**src/rtl/display_scan_driver_if.sv**
```systemverilog
// Clock/reset record type and the LED driver chain interface used by the
// front-panel scan driver.
package ckrs_pkg;
   typedef struct packed {
      logic clk;
      logic reset;
   } ckrs_t;
endpackage

interface t_display;
   logic       latch;
   logic       blank;
   logic [2:0] csel;
   logic       sclk;
   logic       sin;

   modport producer (output latch, blank, csel, sclk, sin);
   modport consumer (input  latch, blank, csel, sclk, sin);
endinterface

```
**src/rtl/display_scan_driver.sv**
```systemverilog
// Serialises an 8-column LED frame into chained shift-register drivers, latches
// each column and multiplexes csel, blanking the panel while columns switch.
module display_scan_driver
   import ckrs_pkg::*;
#(
   parameter int CLK_DIV = 4,
   parameter int BITS    = 32,
   parameter int COLUMNS = 8
) (
   input  ckrs_t                     ClkRs_ix,
   input  logic                      enable_ix,
   input  logic [COLUMNS*BITS-1:0]   frame_ix,
   output logic                      frame_done_ox,
   t_display.producer                display_x
);

   localparam int PRE_W = (CLK_DIV > 1) ? $clog2(CLK_DIV) : 1;
   localparam int CNT_W = (BITS > 1) ? $clog2(BITS) : 1;
   localparam logic [PRE_W-1:0] LAST_DIV = PRE_W'(CLK_DIV - 1);
   localparam logic [CNT_W-1:0] LAST_BIT = CNT_W'(BITS - 1);
   localparam logic [2:0]       LAST_COL = 3'(COLUMNS - 1);

   typedef enum logic [2:0] {
      IDLE,
      LOAD,
      SH_LO,
      SH_HI,
      BLANK,
      LATCH
   } state_t;

   logic clk;
   logic rst_n;

   assign clk   = ClkRs_ix.clk;
   assign rst_n = ClkRs_ix.reset;

   state_t                    state_q,     state_d;
   logic [PRE_W-1:0]          presc_q,     presc_d;
   logic [2:0]                shift_col_q, shift_col_d;
   logic [CNT_W-1:0]          bit_cnt_q,   bit_cnt_d;
   logic [BITS-1:0]           shift_q,     shift_d;
   logic [COLUMNS*BITS-1:0]   frame_q,     frame_d;
   logic                      latch_q,     latch_d;
   logic                      blank_q,     blank_d;
   logic [2:0]                csel_q,      csel_d;
   logic                      sclk_q,      sclk_d;
   logic                      sin_q,       sin_d;
   logic                      done_q,      done_d;

   logic                      tick;
   logic [CNT_W-1:0]          next_bit;
   logic [BITS-1:0]           load_word;
   logic [BITS-1:0]           frame_cols [COLUMNS];

   assign tick     = (presc_q == LAST_DIV);
   assign next_bit = bit_cnt_q - CNT_W'(1);

   // Column 0 comes straight from the live input because that is the cycle
   // the snapshot is taken; later columns read the frozen copy so frames never tear.
   always_comb begin
      for (int c = 0; c < COLUMNS; c++) begin
         frame_cols[c] = frame_q[c*BITS +: BITS];
      end
      if (shift_col_q == 3'd0) begin
         load_word = frame_ix[BITS-1:0];
      end else begin
         load_word = frame_cols[shift_col_q];
      end
   end

   always_comb begin
      state_d     = state_q;
      shift_col_d = shift_col_q;
      bit_cnt_d   = bit_cnt_q;
      shift_d     = shift_q;
      frame_d     = frame_q;
      blank_d     = blank_q;
      csel_d      = csel_q;
      sin_d       = sin_q;
      done_d      = 1'b0;

      case (state_q)
         IDLE: begin
            blank_d = 1'b1;
            if (enable_ix) begin
               state_d     = LOAD;
               shift_col_d = 3'd0;
            end
         end
         LOAD: begin
            if (shift_col_q == 3'd0) begin
               frame_d = frame_ix;
            end
            shift_d   = load_word;
            bit_cnt_d = LAST_BIT;
            sin_d     = load_word[BITS-1];
            state_d   = SH_LO;
         end
         SH_LO: begin
            if (tick) begin
               state_d = SH_HI;
            end
         end
         SH_HI: begin
            if (tick) begin
               if (bit_cnt_q == '0) begin
                  state_d = BLANK;
                  blank_d = 1'b1;
               end else begin
                  bit_cnt_d = next_bit;
                  sin_d     = shift_q[next_bit];
                  state_d   = SH_LO;
               end
            end
         end
         BLANK: begin
            if (tick) begin
               state_d = LATCH;
               csel_d  = shift_col_q;
               done_d  = (shift_col_q == LAST_COL);
            end
         end
         LATCH: begin
            if (tick) begin
               shift_col_d = (shift_col_q == LAST_COL) ? 3'd0 : shift_col_q + 3'd1;
               if (enable_ix) begin
                  state_d = LOAD;
                  blank_d = 1'b0;
               end else begin
                  state_d = IDLE;
               end
            end
         end
         default: begin
            state_d = IDLE;
            blank_d = 1'b1;
         end
      endcase

      latch_d = (state_d == LATCH);
      sclk_d  = (state_d == SH_HI);

      // Prescaler is parked at zero in IDLE and LOAD so every timed phase
      // starts on a fresh count and lasts exactly CLK_DIV clocks.
      if (state_q == IDLE || state_q == LOAD || tick) begin
         presc_d = '0;
      end else begin
         presc_d = presc_q + PRE_W'(1);
      end
   end

   always_ff @(posedge clk or negedge rst_n) begin
      if (!rst_n) begin
         state_q     <= IDLE;
         presc_q     <= '0;
         shift_col_q <= 3'd0;
         bit_cnt_q   <= '0;
         shift_q     <= '0;
         frame_q     <= '0;
         latch_q     <= 1'b0;
         blank_q     <= 1'b1;
         csel_q      <= 3'd0;
         sclk_q      <= 1'b0;
         sin_q       <= 1'b0;
         done_q      <= 1'b0;
      end else begin
         state_q     <= state_d;
         presc_q     <= presc_d;
         shift_col_q <= shift_col_d;
         bit_cnt_q   <= bit_cnt_d;
         shift_q     <= shift_d;
         frame_q     <= frame_d;
         latch_q     <= latch_d;
         blank_q     <= blank_d;
         csel_q      <= csel_d;
         sclk_q      <= sclk_d;
         sin_q       <= sin_d;
         done_q      <= done_d;
      end
   end

   assign display_x.latch = latch_q;
   assign display_x.blank = blank_q;
   assign display_x.csel  = csel_q;
   assign display_x.sclk  = sclk_q;
   assign display_x.sin   = sin_q;
   assign frame_done_ox   = done_q;

endmodule

```
**src/flat_wrapper.sv**
```systemverilog
// flat-port wrapper written by rule: the top's interface ports become plain ports
module display_scan_driver_flat import ckrs_pkg::*;
#(
   parameter int CLK_DIV = 4,
   parameter int BITS    = 32,
   parameter int COLUMNS = 8
)
  (ClkRs_ix, enable_ix, frame_ix, frame_done_ox, display_x_latch, display_x_blank, display_x_csel, display_x_sclk, display_x_sin);
  t_display display_x_i ();
  input  ckrs_t ClkRs_ix;
  input  logic enable_ix;
  input  logic [COLUMNS*BITS-1:0] frame_ix;
  output logic frame_done_ox;
  output wire logic [$bits(display_x_i.latch)-1:0] display_x_latch;
  output wire logic [$bits(display_x_i.blank)-1:0] display_x_blank;
  output wire logic [$bits(display_x_i.csel)-1:0] display_x_csel;
  output wire logic [$bits(display_x_i.sclk)-1:0] display_x_sclk;
  output wire logic [$bits(display_x_i.sin)-1:0] display_x_sin;
  assign display_x_latch = display_x_i.latch;
  assign display_x_blank = display_x_i.blank;
  assign display_x_csel = display_x_i.csel;
  assign display_x_sclk = display_x_i.sclk;
  assign display_x_sin = display_x_i.sin;
  display_scan_driver #(.CLK_DIV(CLK_DIV), .BITS(BITS), .COLUMNS(COLUMNS)) u_core (.ClkRs_ix(ClkRs_ix), .enable_ix(enable_ix), .frame_ix(frame_ix), .frame_done_ox(frame_done_ox), .display_x(display_x_i));
endmodule
```
**config.mk**
```make
export PLATFORM = ihp-sg13g2
export DESIGN_NAME = display_scan_driver_flat
export DESIGN_NICKNAME = d
export VERILOG_FILES = /design/src/rtl/display_scan_driver_if.sv /design/src/rtl/display_scan_driver.sv /design/src/flat_wrapper.sv
export SDC_FILE = /design/constraint.sdc
export NUM_CORES = 1
export LEC_CHECK = 0
export ABC_AREA = 1
export BUFFER_PORTS_ARGS = -buffer_cell sg13g2_buf_2
export CAP_MARGIN = 20
export CORE_ASPECT_RATIO = 0.5
export CORE_UTILIZATION = 40
export DETAILED_ROUTE_END_ITERATION = 12
export PLACE_DENSITY = 0.59
export SETUP_SLACK_MARGIN = 0.2
export SLEW_MARGIN = 20
export SYNTH_ARGS = -nofsm -noshare
export SYNTH_HDL_FRONTEND = slang
export SYNTH_SLANG_ARGS = --single-unit
```
**constraint.sdc**
```tcl
create_clock -name ClkRs_ix -period 1.25 [get_ports ClkRs_ix]
set_input_delay 0 -clock ClkRs_ix [delete_from_list [all_inputs] [get_ports ClkRs_ix]]
set_output_delay 0 -clock ClkRs_ix [all_outputs]
set_load 0.01 [all_outputs]
```
# ---- Word-level counts from Yosys, hierarchy flattened
# Cells that the tools add are included.
dict set report word_totals {
  register_bits 309
  latchBits 0
  mem_bits_rw 0
  romBits 0
  inputBits 259
  out_inout_bits 8
  wordCells 79
  memories 0
}
dict set report classes {
  add_sub_neg 3
  multipliers 0
  div_mod_pow 0
  order_cmp 2
  n_eq_ne 15
  n_shift 0
  muxes 32
  bitwise 2
  n_reduce_logical 13
}
# operator count
set op_table {}
lappend op_table {{32-bit binary-select mux with 3-bit select} 1}
lappend op_table {{32-bit 2-to-1 mux} 3}
lappend op_table {{3-bit 2-to-1 mux} 9}
lappend op_table {{3-bit case mux with 6 select lines} 1}
lappend op_table {{3-bit == test (second input constant)} 4}
lappend op_table {{1-bit 2-to-1 mux} 10}
lappend op_table {{5-bit 2-to-1 mux} 2}
lappend op_table {{5-bit case mux with 2 select lines} 1}
lappend op_table {{3-bit by 2-bit == test with 1-bit output (second input constant)} 3}
lappend op_table {{3-bit logical NOT} 2}
lappend op_table {{5-bit by 6-bit less-than comparator with 1-bit output (second input constant)} 1}
lappend op_table {{2-bit by 1-bit inequality test with 1-bit output (second input constant)} 3}
lappend op_table {{2-bit inequality test (second input constant)} 3}
lappend op_table {{3-bit case mux with 2 select lines} 1}
lappend op_table {{3-bit AND reduction} 2}
lappend op_table {{1-bit binary-select mux with 5-bit select} 1}
lappend op_table {{5-bit logical NOT} 1}
lappend op_table {{5-bit AND reduction} 1}
lappend op_table {{5-bit by 1-bit subtractor with 5-bit output (second input constant)} 1}
lappend op_table {{4-bit >= comparator (second input constant)} 1}
lappend op_table {{3-bit NOT with 4-bit output} 1}
lappend op_table {{2-bit AND reduction} 2}
lappend op_table {{2-bit nonzero test} 2}
lappend op_table {{3-bit by 1-bit adder with 3-bit output (second input constant)} 1}
lappend op_table {{9 further kinds} 10}

# ---- Logic depth before layout (Yosys ltp)
# Gate-level depths: netlist of the first run.
dict set report logic_depth {
  depth_word 6
  ltp_mapped 11
  mapped_depth_nobuf 10
}

# ---- Worst setup path after synthesis of the first run
# OpenSTA, ideal clock, no wires.
dict set report synth_timing {
  kind {register to register}
  from {register u_core.state_q[2]}
  to {register u_core.frame_q[91]}
  setup_time_ns 0.122
  arrival_ns 0.999
  t_required_ns 1.128
  slack_ns 0.129
  path_stages_with_launch 10
  n_path_buf 3
  period_less_slack_ns 1.121
  cell_sequence {dfrbpq_1 nor2_2 inv_1 nor2_2 inv_2 nor2_1 buf_2 buf_8 buf_8 mux2_1}
}
dict set report synth_via {
  elab_chain_len 2
}
# element line_no
set synth_lines {}
lappend synth_lines {{start, declared} display_scan_driver.sv:38} ;# state_t state_q, state_d;
lappend synth_lines {{start signal, assigned} display_scan_driver.sv:168} ;# state_q <= state_d;
lappend synth_lines {{3-bit by 1-bit == test with 1-bit output} display_scan_driver.sv:83} ;# case (state_q)
lappend synth_lines {{2-bit AND reduction (no source line)} n/a}
lappend synth_lines {{end signal, assigned} display_scan_driver.sv:173} ;# frame_q <= frame_d;
lappend synth_lines {{end, declared} display_scan_driver.sv:43} ;# logic [COLUMNS*BITS-1:0] frame_q, frame_d;
# No other way between the ends.
# A chain may end at the register's enable or synchronous reset.

# ---- Final worst setup path of the first run
dict set report layout_timing {
  from {register u_core.shift_col_q[1]}
  to {register u_core.sin_q (netlist: u_core.display_x.sin)}
}
dict set report layout_via {
  elab_chain_len 6
  word_cells_on_any_way 7
  cone_classes {mux: 5; bitwise: 1; reduce/logical: 1}
}
# element line_no
set layout_lines {}
lappend layout_lines {{start, declared} display_scan_driver.sv:40} ;# logic [2:0] shift_col_q, shift_col_d;
lappend layout_lines {{start signal, assigned} display_scan_driver.sv:170} ;# shift_col_q <= shift_col_d;
lappend layout_lines {{3-bit NOT with 4-bit output (implied by the code)} display_scan_driver.sv:68} ;# load_word = frame_cols[shift_col_q];
lappend layout_lines {{32-bit binary-select mux with 3-bit select} display_scan_driver.sv:68}
lappend layout_lines {{32-bit 2-to-1 mux (implied by the code) (2 in series)} display_scan_driver.sv:68}
lappend layout_lines {{32-bit 2-to-1 mux (*)} display_scan_driver.sv:65} ;# if (shift_col_q == 3'd0) begin
lappend layout_lines {{1-bit case mux with 2 select lines (*)} display_scan_driver.sv:83}
lappend layout_lines {{end signal, assigned} display_scan_driver.sv:178} ;# sin_q <= sin_d;
lappend layout_lines {{end, declared} display_scan_driver.sv:48} ;# logic sin_q, sin_d;
# Mark *: on every way between the ends. The rest lies on a longest branch, timed or not. The select of a mux whose other input is x is not followed.

==> results.sh, run 1 <==
export IMPL_wire_length_of_the_first_global_routing_pass_um=93800
export IMPL_violations_in_the_final_reports="negative setup slack"
export IMPL_crit_path_cell_trace="nor2_2 -> inv_2 -> buf_1 -> buf_1 -> buf_1 -> buf_1 -> buf_1 -> buf_2 -> nand4_1 -> o21ai_1 -> nor2b_2 -> a21oi_2 -> a21oi_2"
export IMPL_syn_to_final_growth_pct=65.4
export IMPL_postLayoutSetupSlackWorst_ps=-124
export IMPL_detail_route_wl_per_cell_um=37.3
export IMPL_rrSetupSlack_ps=-120
export IMPL_synth_cell_area_sq_um=23000
export IMPL_max_cap_viols=0
export IMPL_whs_endpoint="u_core.shift_q[27]"
export IMPL_final_cells=1836
export IMPL_detailroute_via_count=11900
export IMPL_drive_gt1_share_pct=31.2
export IMPL_critical_path_top_delay_family="buffers and inverters"
export IMPL_ios=267
export IMPL_io_buffers=265
export IMPL_min_delay_path_class="primary input to flip-flop"
export IMPL_core_region_area_sq_um=56300
export IMPL_totalNegativeSetupSlack_ps=-1620
export IMPL_wirelength_um=68400
export IMPL_pins_over_their_fanout_limit=0
export IMPL_cell_mode_on_critical_path="sg13g2_buf_1"
export IMPL_power_sequential_fraction_pct=44.4
export IMPL_layout_worst_path_cycle_share_pct=110
export IMPL_synth_seq_cells=277
export IMPL_critical_path_buf_inv_count=7
export IMPL_drt_pass1_iter_count=5
export IMPL_postRouteAntennaNets=0
export IMPL_outcome="finished, violations left"
export IMPL_power_clock_fraction_pct=36.5
export IMPL_power_report_internal_total_uw=37900
export IMPL_worst_setup_hold_path_clk_slew_ps=30
export IMPL_die_area_sq_um=76500
export IMPL_post_synth_num_cell_types=29
export IMPL_initial_core_util_pct=40.8
export IMPL_cts_tree="built"
export IMPL_total_leakage_power_uw=1.66
export IMPL_metal3WireLength_um=25400
export IMPL_detail_route_vias_per_cell=6.48
export IMPL_totalPowerFinal_uw=49300
export IMPL_detail_route_iter0_violations=866
export IMPL_swShare_pct=23.1
export IMPL_cpPeakStageDelay_ps=200
export IMPL_placed_instances=1406
export IMPL_grt_start_max_net_pins=9
export IMPL_worst_setup_path_end_kind="flip-flop"
export IMPL_finish_net_count=2085
export IMPL_ys_warnings_count=1
export IMPL_die_height_um=204
export IMPL_number_of_failing_setup_endpoints_in_the_final_timing_report=75
export IMPL_power_density_nw_per_um2=1300
export IMPL_crit_fanout=4
export IMPL_net_switching_power_uw=11400
export IMPL_synth_cells=1051
export IMPL_holdPathStages=5
export IMPL_post_dp_hpwl_um=41800
export IMPL_most_common_layout_cells="sg13g2_buf_2, sg13g2_dfrbpq_1, sg13g2_dlygate4sd3_1"
export IMPL_worst_skew_pair_late_latency_ps=270
export IMPL_max_slew_margin_rel_pct=88.7
export IMPL_crit_type="flip-flop to flip-flop"
export IMPL_detailed_place_area_sq_um=26000
export IMPL_die_w_um=374
export IMPL_placement_rows=44
export IMPL_capture_instance_of_the_worst_register_to_register_path="u_core.display_x.sin"
export IMPL_grt_remaining_overflow=0
export IMPL_final_min_clock_period_ps=1370
export IMPL_timing_hold_worst_start="frame_ix[27]"
export IMPL_worstMarginPinSlew_ps=283
export IMPL_wl_metal4_um=4360
export IMPL_worstRegToRegCells=13
export IMPL_regToRegStartpoint="u_core.shift_col_q[1]"
export IMPL_mappedNetlistNets=1310
export IMPL_predominant_post_synthesis_flop_cell="sg13g2_dfrbpq_1"
export IMPL_drc=0
export IMPL_final_fill_count=2201
export IMPL_tap_cell_count=0
export IMPL_unrepaired_setup_endpoints_after_global_routing="true"
export IMPL_fin_area_sq_um=38000
export IMPL_clock_fmax_mhz=728
export IMPL_crit_required_ps=1400
export IMPL_comb_power_share_pct=19.1
export IMPL_timing_critical_path_arrival_ps=1530
export IMPL_clock_skew_ps=6.94
export IMPL_metal2_wirelength_um=38600
export IMPL_irDropWorstVdd_v=0.0275
export IMPL_grt_antenna_before_repair=0
export IMPL_layout_commonest_cell="sg13g2_buf_2"
export IMPL_finalHoldViolations=0
export IMPL_ys_seq_area_share_pct=59.1
export IMPL_final_max_slew_violation_count=0
export IMPL_dp_slack_ps=-195
export IMPL_first_global_vias=12000
export IMPL_avgSynthCellArea_sq_um=21.9
export IMPL_globalRouteTotalUtil_pct=10.9
export IMPL_place_gp_congestion=0.485
export IMPL_slowest_stage="sg13g2_dfrbpq_2"
export IMPL_worst_setup_path_start_kind="flip-flop"
export IMPL_insertedDiodeCount=0
==> what timing repair did <==
| action | CTS | global route |
|---|---|---|
| setup buffers | 29 | 46 |
| hold buffers | 255 | 0 |
| cloned | 0 | 0 |
| pin swaps | 14 | 34 |
| hold endpoints to repair | 256 | 0 |
| resized for setup | 162 | 108 |
| endpoints found under the setup margin | 261 | 268 |
==> area by class of cell <==
type	count	area, sq um	area share, %
multi-input cells	662	8300	21.8
flip-flops and latches	277	13600	35.7
repair buffers	756	11300	29.8
inverters	41	290	0.764
clock buffers	100	4510	11.9
==> through the flow <==
stage                     hold slack, ps  utilization (%)
after detailed placement            97.0             46.3
after global routing                60.3             67.5
after global placement              97.0             46.2
after floorplan                     97.0                -
after CTS                           54.4             64.8
final                               88.4             67.5
==> registers in the layout (all words and copies together) (netlist names) <==
name                    flops
u_core.display_x.latch      1
u_core.state_q              3
u_core.frame_q            224
u_core.display_x.csel       3
u_core.display_x.blank      1
u_core.bit_cnt_q            5
u_core.frame_done_ox        1
u_core.display_x.sin        1
u_core.presc_q              2
u_core.display_x.sclk       1
u_core.shift_q             32
u_core.shift_col_q          3
==> metal layers <==
layer / vias up / part of all wire, % / track usage [%]
Metal1: 5604 / - / -
Metal2: 5781 / 56 / 29.0
Metal3: 508 / 37 / 15.3
Metal4: 4 / 6.4 / 0.630
Metal5: - / 0.035 / 0
==> synth_stat cells (2+ instances only) <==
master,n,area (sq um)
sg13g2_a21oi_1,46,417
sg13g2_a221oi_1,12,174
sg13g2_a22oi_1,111,1200
sg13g2_buf_1,21,152
sg13g2_buf_2,21,191
sg13g2_buf_4,2,29.0
sg13g2_buf_8,26,613
sg13g2_dfrbpq_1,277,13600
sg13g2_inv_1,32,174
sg13g2_inv_2,8,58.1
sg13g2_mux2_1,223,4050
sg13g2_nand2_1,105,762
sg13g2_nand2_2,3,32.7
sg13g2_nand2b_1,2,18.1
sg13g2_nand3_1,44,399
sg13g2_nand3b_1,2,25.4
sg13g2_nand4_1,4,43.5
sg13g2_nor2_1,18,131
sg13g2_nor2_2,9,98.0
sg13g2_nor2b_1,9,81.6
sg13g2_nor3_1,4,36.3
sg13g2_o21ai_1,64,581
sg13g2_xnor2_1,2,29.0
==> cell families after synthesis <==
logic type | Yosys count | synth area share, %
flip-flops | 277 | 59.1
AND/OR/NAND/NOR | 203 | 7.25
XOR/XNOR | 2 | 0.126
buffers and inverters | 112 | 5.54
AO/OA/AOI/OAI | 234 | 10.4
multiplexers | 223 | 17.6
==> power groups by stage <==
stage	Combinational (uW)	Clock [uW]	Sequential, uW
after global placement	6210	0	21700
after CTS	8060	17800	21700
after detailed placement	6410	0	21800
after floorplan	5310	0	21200
final	9420	18000	21900
after global routing	9940	18600	22100
==> worst register-to-register path: stages (launching register included) <==
cell             delay, ps
sg13g2_dfrbpq_2        200
sg13g2_nor2_2           60
sg13g2_inv_2            40
sg13g2_buf_1            70
sg13g2_buf_1            80
sg13g2_buf_1            80
sg13g2_buf_1            70
sg13g2_buf_1            60
sg13g2_buf_2            80
sg13g2_nand4_1         160
sg13g2_o21ai_1         150
sg13g2_nor2b_2          90
sg13g2_a21oi_2          70
sg13g2_a21oi_2          50
==> worst max path at each step <==
stage	startpoint	endpoint	slack [ps]	cells after the start
after global placement	u_core.shift_col_q[1]	u_core.frame_q[33]	20	9
after global routing	u_core.shift_col_q[1]	u_core.display_x.sin	-170	13
after detailed placement	u_core.shift_col_q[1]	u_core.frame_q[133]	-200	10
after floorplan	u_core.state_q[1]	u_core.frame_q[132]	170	9
after CTS	u_core.shift_col_q[0]	u_core.frame_q[75]	60	9
final	u_core.shift_col_q[1]	u_core.display_x.sin	-120	13
(Power assumes the default switching activity.)
==> run 2: changes to the inputs <==
--- a/config.mk
+++ b/config.mk
@@ -17,3 +17,4 @@
 export SYNTH_ARGS = -nofsm -noshare
 export SYNTH_HDL_FRONTEND = slang
 export SYNTH_SLANG_ARGS = --single-unit
+export TNS_END_PERCENT = 30
==> results.sh, run 2 (synthesized netlist as in run 1, its figures left out) <==
export IMPL_worst_setup_hold_path_clk_slew_ps=30
export IMPL_drc=0
export IMPL_holdPathStages=5
export IMPL_final_min_clock_period_ps=1280
export IMPL_grt_antenna_before_repair=0
export IMPL_drt_pass1_iter_count=4
export IMPL_worst_setup_path_end_kind="flip-flop"
export IMPL_io_buffers=265
export IMPL_worst_setup_path_start_kind="flip-flop"
export IMPL_clock_fmax_mhz=783
export IMPL_crit_required_ps=1390
export IMPL_number_of_failing_setup_endpoints_in_the_final_timing_report=1
export IMPL_postLayoutSetupSlackWorst_ps=-27.4
export IMPL_largest_reg_flops=224
export IMPL_cts_tree="built"
export IMPL_ios=267
export IMPL_worstMarginPinSlew_ps=216
export IMPL_clock_skew_ps=4.85
export IMPL_power_density_nw_per_um2=1310
export IMPL_globalRouteTotalUtil_pct=10.5
export IMPL_pins_over_their_fanout_limit=0
export IMPL_die_area_sq_um=76500
export IMPL_timing_critical_path_arrival_ps=1410
export IMPL_grt_start_max_net_pins=9
export IMPL_postRouteAntennaNets=0
export IMPL_detail_route_vias_per_cell=6.31
export IMPL_most_common_layout_cells="sg13g2_buf_2, sg13g2_dfrbpq_1, sg13g2_dlygate4sd3_1"
export IMPL_detail_route_iter0_violations=847
export IMPL_wirelength_um=64100
export IMPL_layout_worst_path_cycle_share_pct=102
export IMPL_max_cap_viols=0
export IMPL_total_leakage_power_uw=1.69
export IMPL_final_cells=1792
export IMPL_final_fill_count=2377
export IMPL_grt_remaining_overflow=0
export IMPL_violations_in_the_final_reports="negative setup slack"
export IMPL_tap_cell_count=0
export IMPL_unrepaired_setup_endpoints_after_global_routing="true"
export IMPL_layout_commonest_cell="sg13g2_buf_2"
export IMPL_detail_route_wl_per_cell_um=35.7
export IMPL_detailroute_via_count=11300
export IMPL_min_delay_path_class="primary input to flip-flop"
export IMPL_syn_to_final_growth_pct=59.8
export IMPL_first_global_vias=11700
export IMPL_irDropWorstVdd_v=0.0177
export IMPL_insertedDiodeCount=0
export IMPL_placed_instances=1394
export IMPL_die_w_um=374
export IMPL_placement_rows=44
export IMPL_final_max_slew_violation_count=0
export IMPL_layout_top_registers="u_core.frame_q x224, u_core.shift_q x32, u_core.bit_cnt_q x5"
export IMPL_fin_area_sq_um=36700
export IMPL_worst_skew_pair_late_latency_ps=270
export IMPL_finish_net_count=2041
export IMPL_core_region_area_sq_um=56300
export IMPL_die_height_um=204
export IMPL_crit_type="flip-flop to flip-flop"
export IMPL_crit_fanout=4
export IMPL_finalHoldViolations=0
export IMPL_largest_register="u_core.frame_q"
export IMPL_max_slew_margin_rel_pct=91.4
export IMPL_wire_length_of_the_first_global_routing_pass_um=90900
export IMPL_post_dp_hpwl_um=40900
export IMPL_place_gp_congestion=0.485
export IMPL_drive_gt1_share_pct=30.2
export IMPL_detailed_place_area_sq_um=26000
export IMPL_outcome="finished, violations left"
export IMPL_worstRegToRegCells=12
export IMPL_initial_core_util_pct=40.8
run 2: final timing paths:
| check | startpoint | end | slack, ps |
|---|---|---|---|
| max | u_core.shift_col_q[1] | u_core.display_x.sin | -30 |
| max in group asynchronous | ClkRs_ix[0] | u_core.frame_q[255] | 1120 |
| min reg2reg | u_core.presc_q[0] | u_core.presc_q[0] | 280 |
| min | frame_ix[27] | u_core.shift_q[27] | 90 |
| max reg2reg | u_core.shift_col_q[1] | u_core.display_x.sin | -30 |
| min in group asynchronous | ClkRs_ix[0] | u_core.frame_q[176] | 100 |
run 2: metal layers:
layer   up-vias  wire (um)  share of wire, %  track usage, %
Metal5        -          0                 0               0
Metal4        2       3110               4.9           0.674
Metal3      370      23200                36            14.4
Metal2     5424      37700                59            28.4
Metal1     5505          -                 -               -
run 2: layout make-up:
cell class	instances	area, sq um	area share (%)
clock buffer	100	4510	12.3
inverter	41	267	0.726
multi-input combinational	662	8220	22.4
sequential	277	13600	37.0
timing repair buffer	712	10100	27.6
run 2: metrics by stage:
stage               util [%]  hold WS (ps)  worst slack [ps]  setup TNS (ps)  power (uW)
finish                  65.2          94.5             -27.4           -27.4       48200
global route            65.2          55.6              -124           -1050       49600
CTS                     63.3          69.6              82.3               0       47000
detailed placement      46.1          97.0              -129           -1680       28200
global placement        46.1          97.0             -79.7           -98.7       28000
floorplan                  -          97.0               173               0       26500
run 2: critical path: stages (launching register included):
cell	delay (ps)
sg13g2_dfrbpq_2	210
sg13g2_nor2_2	60
sg13g2_inv_2	40
sg13g2_buf_1	70
sg13g2_buf_1	80
sg13g2_buf_1	80
sg13g2_buf_1	80
sg13g2_buf_2	80
sg13g2_nand4_1	120
sg13g2_o21ai_1	90
sg13g2_nor2b_1	80
sg13g2_a21oi_1	80
sg13g2_a21oi_1	80
run 2: what timing repair did:
action	in CTS	in global routing
endpoints found under the hold margin	256	0
setup buffers	27	16
pin swaps	23	37
hold buffers	255	0
endpoints found under the setup margin	263	269
gates resized for setup	107	93
run 2: power breakdown:
| part | internal (uW) | total [uW] | switching (uW) |
|---|---|---|---|
| sequential | 20200 | 21800 | 1640 |
| combinational | 5480 | 8440 | 2960 |
| clock | 11600 | 17900 | 6300 |
==> run 3: changes to the inputs <==
--- a/config.mk
+++ b/config.mk
@@ -5,7 +5,6 @@
 export SDC_FILE = /design/constraint.sdc
 export NUM_CORES = 1
 export LEC_CHECK = 0
-export ABC_AREA = 1
 export BUFFER_PORTS_ARGS = -buffer_cell sg13g2_buf_2
 export CAP_MARGIN = 20
 export CORE_ASPECT_RATIO = 0.5
==> results.sh, run 3 <==
export IMPL_cpPeakStageDelay_ps=240
export IMPL_detail_route_wl_per_cell_um=39.5
export IMPL_most_common_layout_cells="sg13g2_buf_2, sg13g2_dfrbpq_1, sg13g2_dlygate4sd3_1"
export IMPL_timing_hold_worst_start="frame_ix[16]"
export IMPL_wirelength_um=70700
export IMPL_core_region_area_sq_um=58300
export IMPL_critical_path_buf_inv_count=2
export IMPL_min_delay_path_class="primary input to flip-flop"
export IMPL_outcome="finished, violations left"
export IMPL_worstMarginPinSlew_ps=270
export IMPL_io_buffers=265
export IMPL_ios=267
export IMPL_holdPathStages=3
export IMPL_worst_setup_hold_path_clk_slew_ps=30
export IMPL_place_gp_congestion=0.479
export IMPL_worstRegToRegCells=7
export IMPL_drive_gt1_share_pct=33.2
export IMPL_die_w_um=378
export IMPL_grt_start_max_net_pins=9
export IMPL_regToRegStartpoint="u_core.shift_col_q[1]"
export IMPL_rrSetupSlack_ps=-1
export IMPL_pins_over_their_fanout_limit=0
export IMPL_postLayoutSetupSlackWorst_ps=-1.40
export IMPL_cts_tree="built"
export IMPL_grt_antenna_before_repair=0
export IMPL_irDropWorstVdd_v=0.0166
export IMPL_most_common_library_cells_after_synthesis="sg13g2_dfrbpq_1, sg13g2_mux2_1, sg13g2_nand2_1, sg13g2_o21ai_1, sg13g2_nor2b_1"
export IMPL_whs_endpoint="u_core.shift_q[16]"
export IMPL_cell_mode_on_critical_path="sg13g2_a22oi_1"
export IMPL_die_area_sq_um=78100
export IMPL_post_synth_top_count_cell="sg13g2_dfrbpq_1"
export IMPL_max_cap_viols=0
export IMPL_insertedDiodeCount=0
export IMPL_number_of_failing_setup_endpoints_in_the_final_timing_report=1
export IMPL_critical_path_top_delay_family="compound AO/OA/AOI/OAI gates"
export IMPL_timing_critical_path_arrival_ps=1390
export IMPL_ys_warnings_count=1
export IMPL_tap_cell_count=0
export IMPL_crit_fanout=7
export IMPL_total_leakage_power_uw=1.76
export IMPL_max_slew_margin_rel_pct=89.2
export IMPL_capture_instance_of_the_worst_register_to_register_path="u_core.shift_q[5]"
export IMPL_metal3WireLength_um=26900
export IMPL_synth_cell_area_sq_um=23600
export IMPL_post_synth_num_cell_types=34
export IMPL_synth_cells=1039
export IMPL_crit_required_ps=1380
export IMPL_avgSynthCellArea_sq_um=22.7
export IMPL_clock_skew_ps=5.17
export IMPL_die_height_um=207
export IMPL_layout_top_registers="u_core.frame_q x224, u_core.shift_q x32, u_core.bit_cnt_q x5"
export IMPL_synth_seq_cells=277
export IMPL_synth_top_area_cell="sg13g2_dfrbpq_1"
export IMPL_finish_net_count=2039
export IMPL_detail_route_vias_per_cell=6.55
export IMPL_post_dp_hpwl_um=43800
export IMPL_ys_seq_area_share_pct=57.6
export IMPL_finish_utilization_pct=66.2
export IMPL_crit_path_cell_trace="buf_16 -> and2_2 -> buf_8 -> a22oi_1 -> a22oi_1 -> a22oi_1 -> o21ai_1"
export IMPL_worst_setup_path_end_kind="flip-flop"
export IMPL_layout_worst_path_cycle_share_pct=100
export IMPL_metal2_wirelength_um=39800
export IMPL_globalRouteTotalUtil_pct=11.1
export IMPL_final_max_slew_violation_count=0
export IMPL_finalHoldViolations=0
export IMPL_maxUsedRoutingLayer="Metal5"
export IMPL_timing_hold_ws_ps=78.8
export IMPL_mappedNetlistNets=1298
export IMPL_final_min_clock_period_ps=1250
export IMPL_detail_route_iter0_violations=943
export IMPL_regArea_sq_um=13600
export IMPL_grt_remaining_overflow=0
export IMPL_placement_rows=45
export IMPL_yosys_area_top_type_share_pct=57.6
export IMPL_power_density_nw_per_um2=1090
export IMPL_syn_to_final_growth_pct=63.8
export IMPL_crit_cells=7
export IMPL_largest_register="u_core.frame_q"
export IMPL_crit_type="flip-flop to flip-flop"
export IMPL_worst_skew_pair_late_latency_ps=260
export IMPL_postRouteAntennaNets=0
export IMPL_violations_in_the_final_reports="negative setup slack"
export IMPL_predominant_post_synthesis_flop_cell="sg13g2_dfrbpq_1"
export IMPL_layout_commonest_cell="sg13g2_buf_2"
export IMPL_worst_setup_path_start_kind="flip-flop"
export IMPL_unrepaired_setup_endpoints_after_global_routing="true"
export IMPL_first_global_vias=11900
export IMPL_largest_reg_flops=224
export IMPL_wl_metal4_um=3680
export IMPL_wire_length_of_the_first_global_routing_pass_um=96400
export IMPL_synth_top_area_cells="sg13g2_dfrbpq_1, sg13g2_mux2_1, sg13g2_mux4_1"
export IMPL_drc=0
export IMPL_slowest_stage="sg13g2_dfrbpq_2"
export IMPL_detailroute_via_count=11700
export IMPL_initial_core_util_pct=40.4
export IMPL_final_fill_count=2285
export IMPL_multi_input_area_sq_um=9430
export IMPL_clock_fmax_mhz=799
export IMPL_drt_pass1_iter_count=5
## run 3: layer usage
layer   global-route usage [%]  vias up
Metal5                  0.0786        -
Metal4                   0.176       19
Metal3                    16.3      448
Metal2                    29.2     5711
Metal1                       -     5538
## run 3: logic make-up after synthesis
group / after synthesis / share of synthesized area (%)
flops: 277 / 57.6
mux: 258 / 21.7
simple gates: 255 / 9.81
compound gates: 153 / 6.62
buf+inv: 94 / 4.08
xor+xnor: 2 / 0.123
## run 3: through the flow
step	power [uW]	setup TNS, ps	cell area, sq um	instances	setup slack, ps
after CTS	40900	0	36800	1748	68.2
after global placement	22400	-79.0	26900	1381	-36.6
after detailed placement	22500	-1030	26900	1381	-76.3
after floorplan	20800	0	23600	1039	208
final	42000	-1.40	38600	1790	-1.40
after global routing	43100	-753	38600	1790	-67.5
## run 3: final cells by class
| cell class | instances | area share, % |
|---|---|---|
| inverters | 11 | 0.254 |
| clock buffers | 100 | 11.7 |
| flip-flops and latches | 277 | 35.2 |
| repair buffers | 734 | 28.4 |
| multi-input cells | 668 | 24.5 |
## run 3: where the power goes
part	internal, uW	switching [uW]	total (uW)
Clock	11600	6470	18100
Combinational	3180	2260	5440
Sequential	17600	835	18400
## run 3: worst max path at each step
stage | startpoint | end | slack [ps]
2_1_floorplan | u_core.shift_col_q[1] | u_core.shift_q[27] | 210
3_3_place_gp | u_core.shift_col_q[2] | u_core.shift_q[5] | -40
3_5_place_dp | u_core.shift_col_q[0] | u_core.shift_q[26] | -80
4_1_cts | u_core.shift_col_q[2] | u_core.shift_q[20] | 70
5_1_grt | u_core.shift_col_q[0] | u_core.shift_q[20] | -70
6_report | u_core.shift_col_q[1] | u_core.shift_q[5] | -1
## run 3: tightest hold or removal path, stage by stage
cell and delay (ps):
sg13g2_buf_2 50, sg13g2_a22oi_1 130, sg13g2_o21ai_1 100
## run 3: timing repair
| item | CTS | global route |
|---|---|---|
| gates resized for setup | 120 | 150 |
| hold buffers | 253 | 0 |
| hold endpoints to repair | 253 | 0 |
| pin swaps | 26 | 79 |
| setup buffers | 14 | 42 |
| endpoints found under the setup margin | 263 | 272 |
| gates cloned | 0 | 0 |
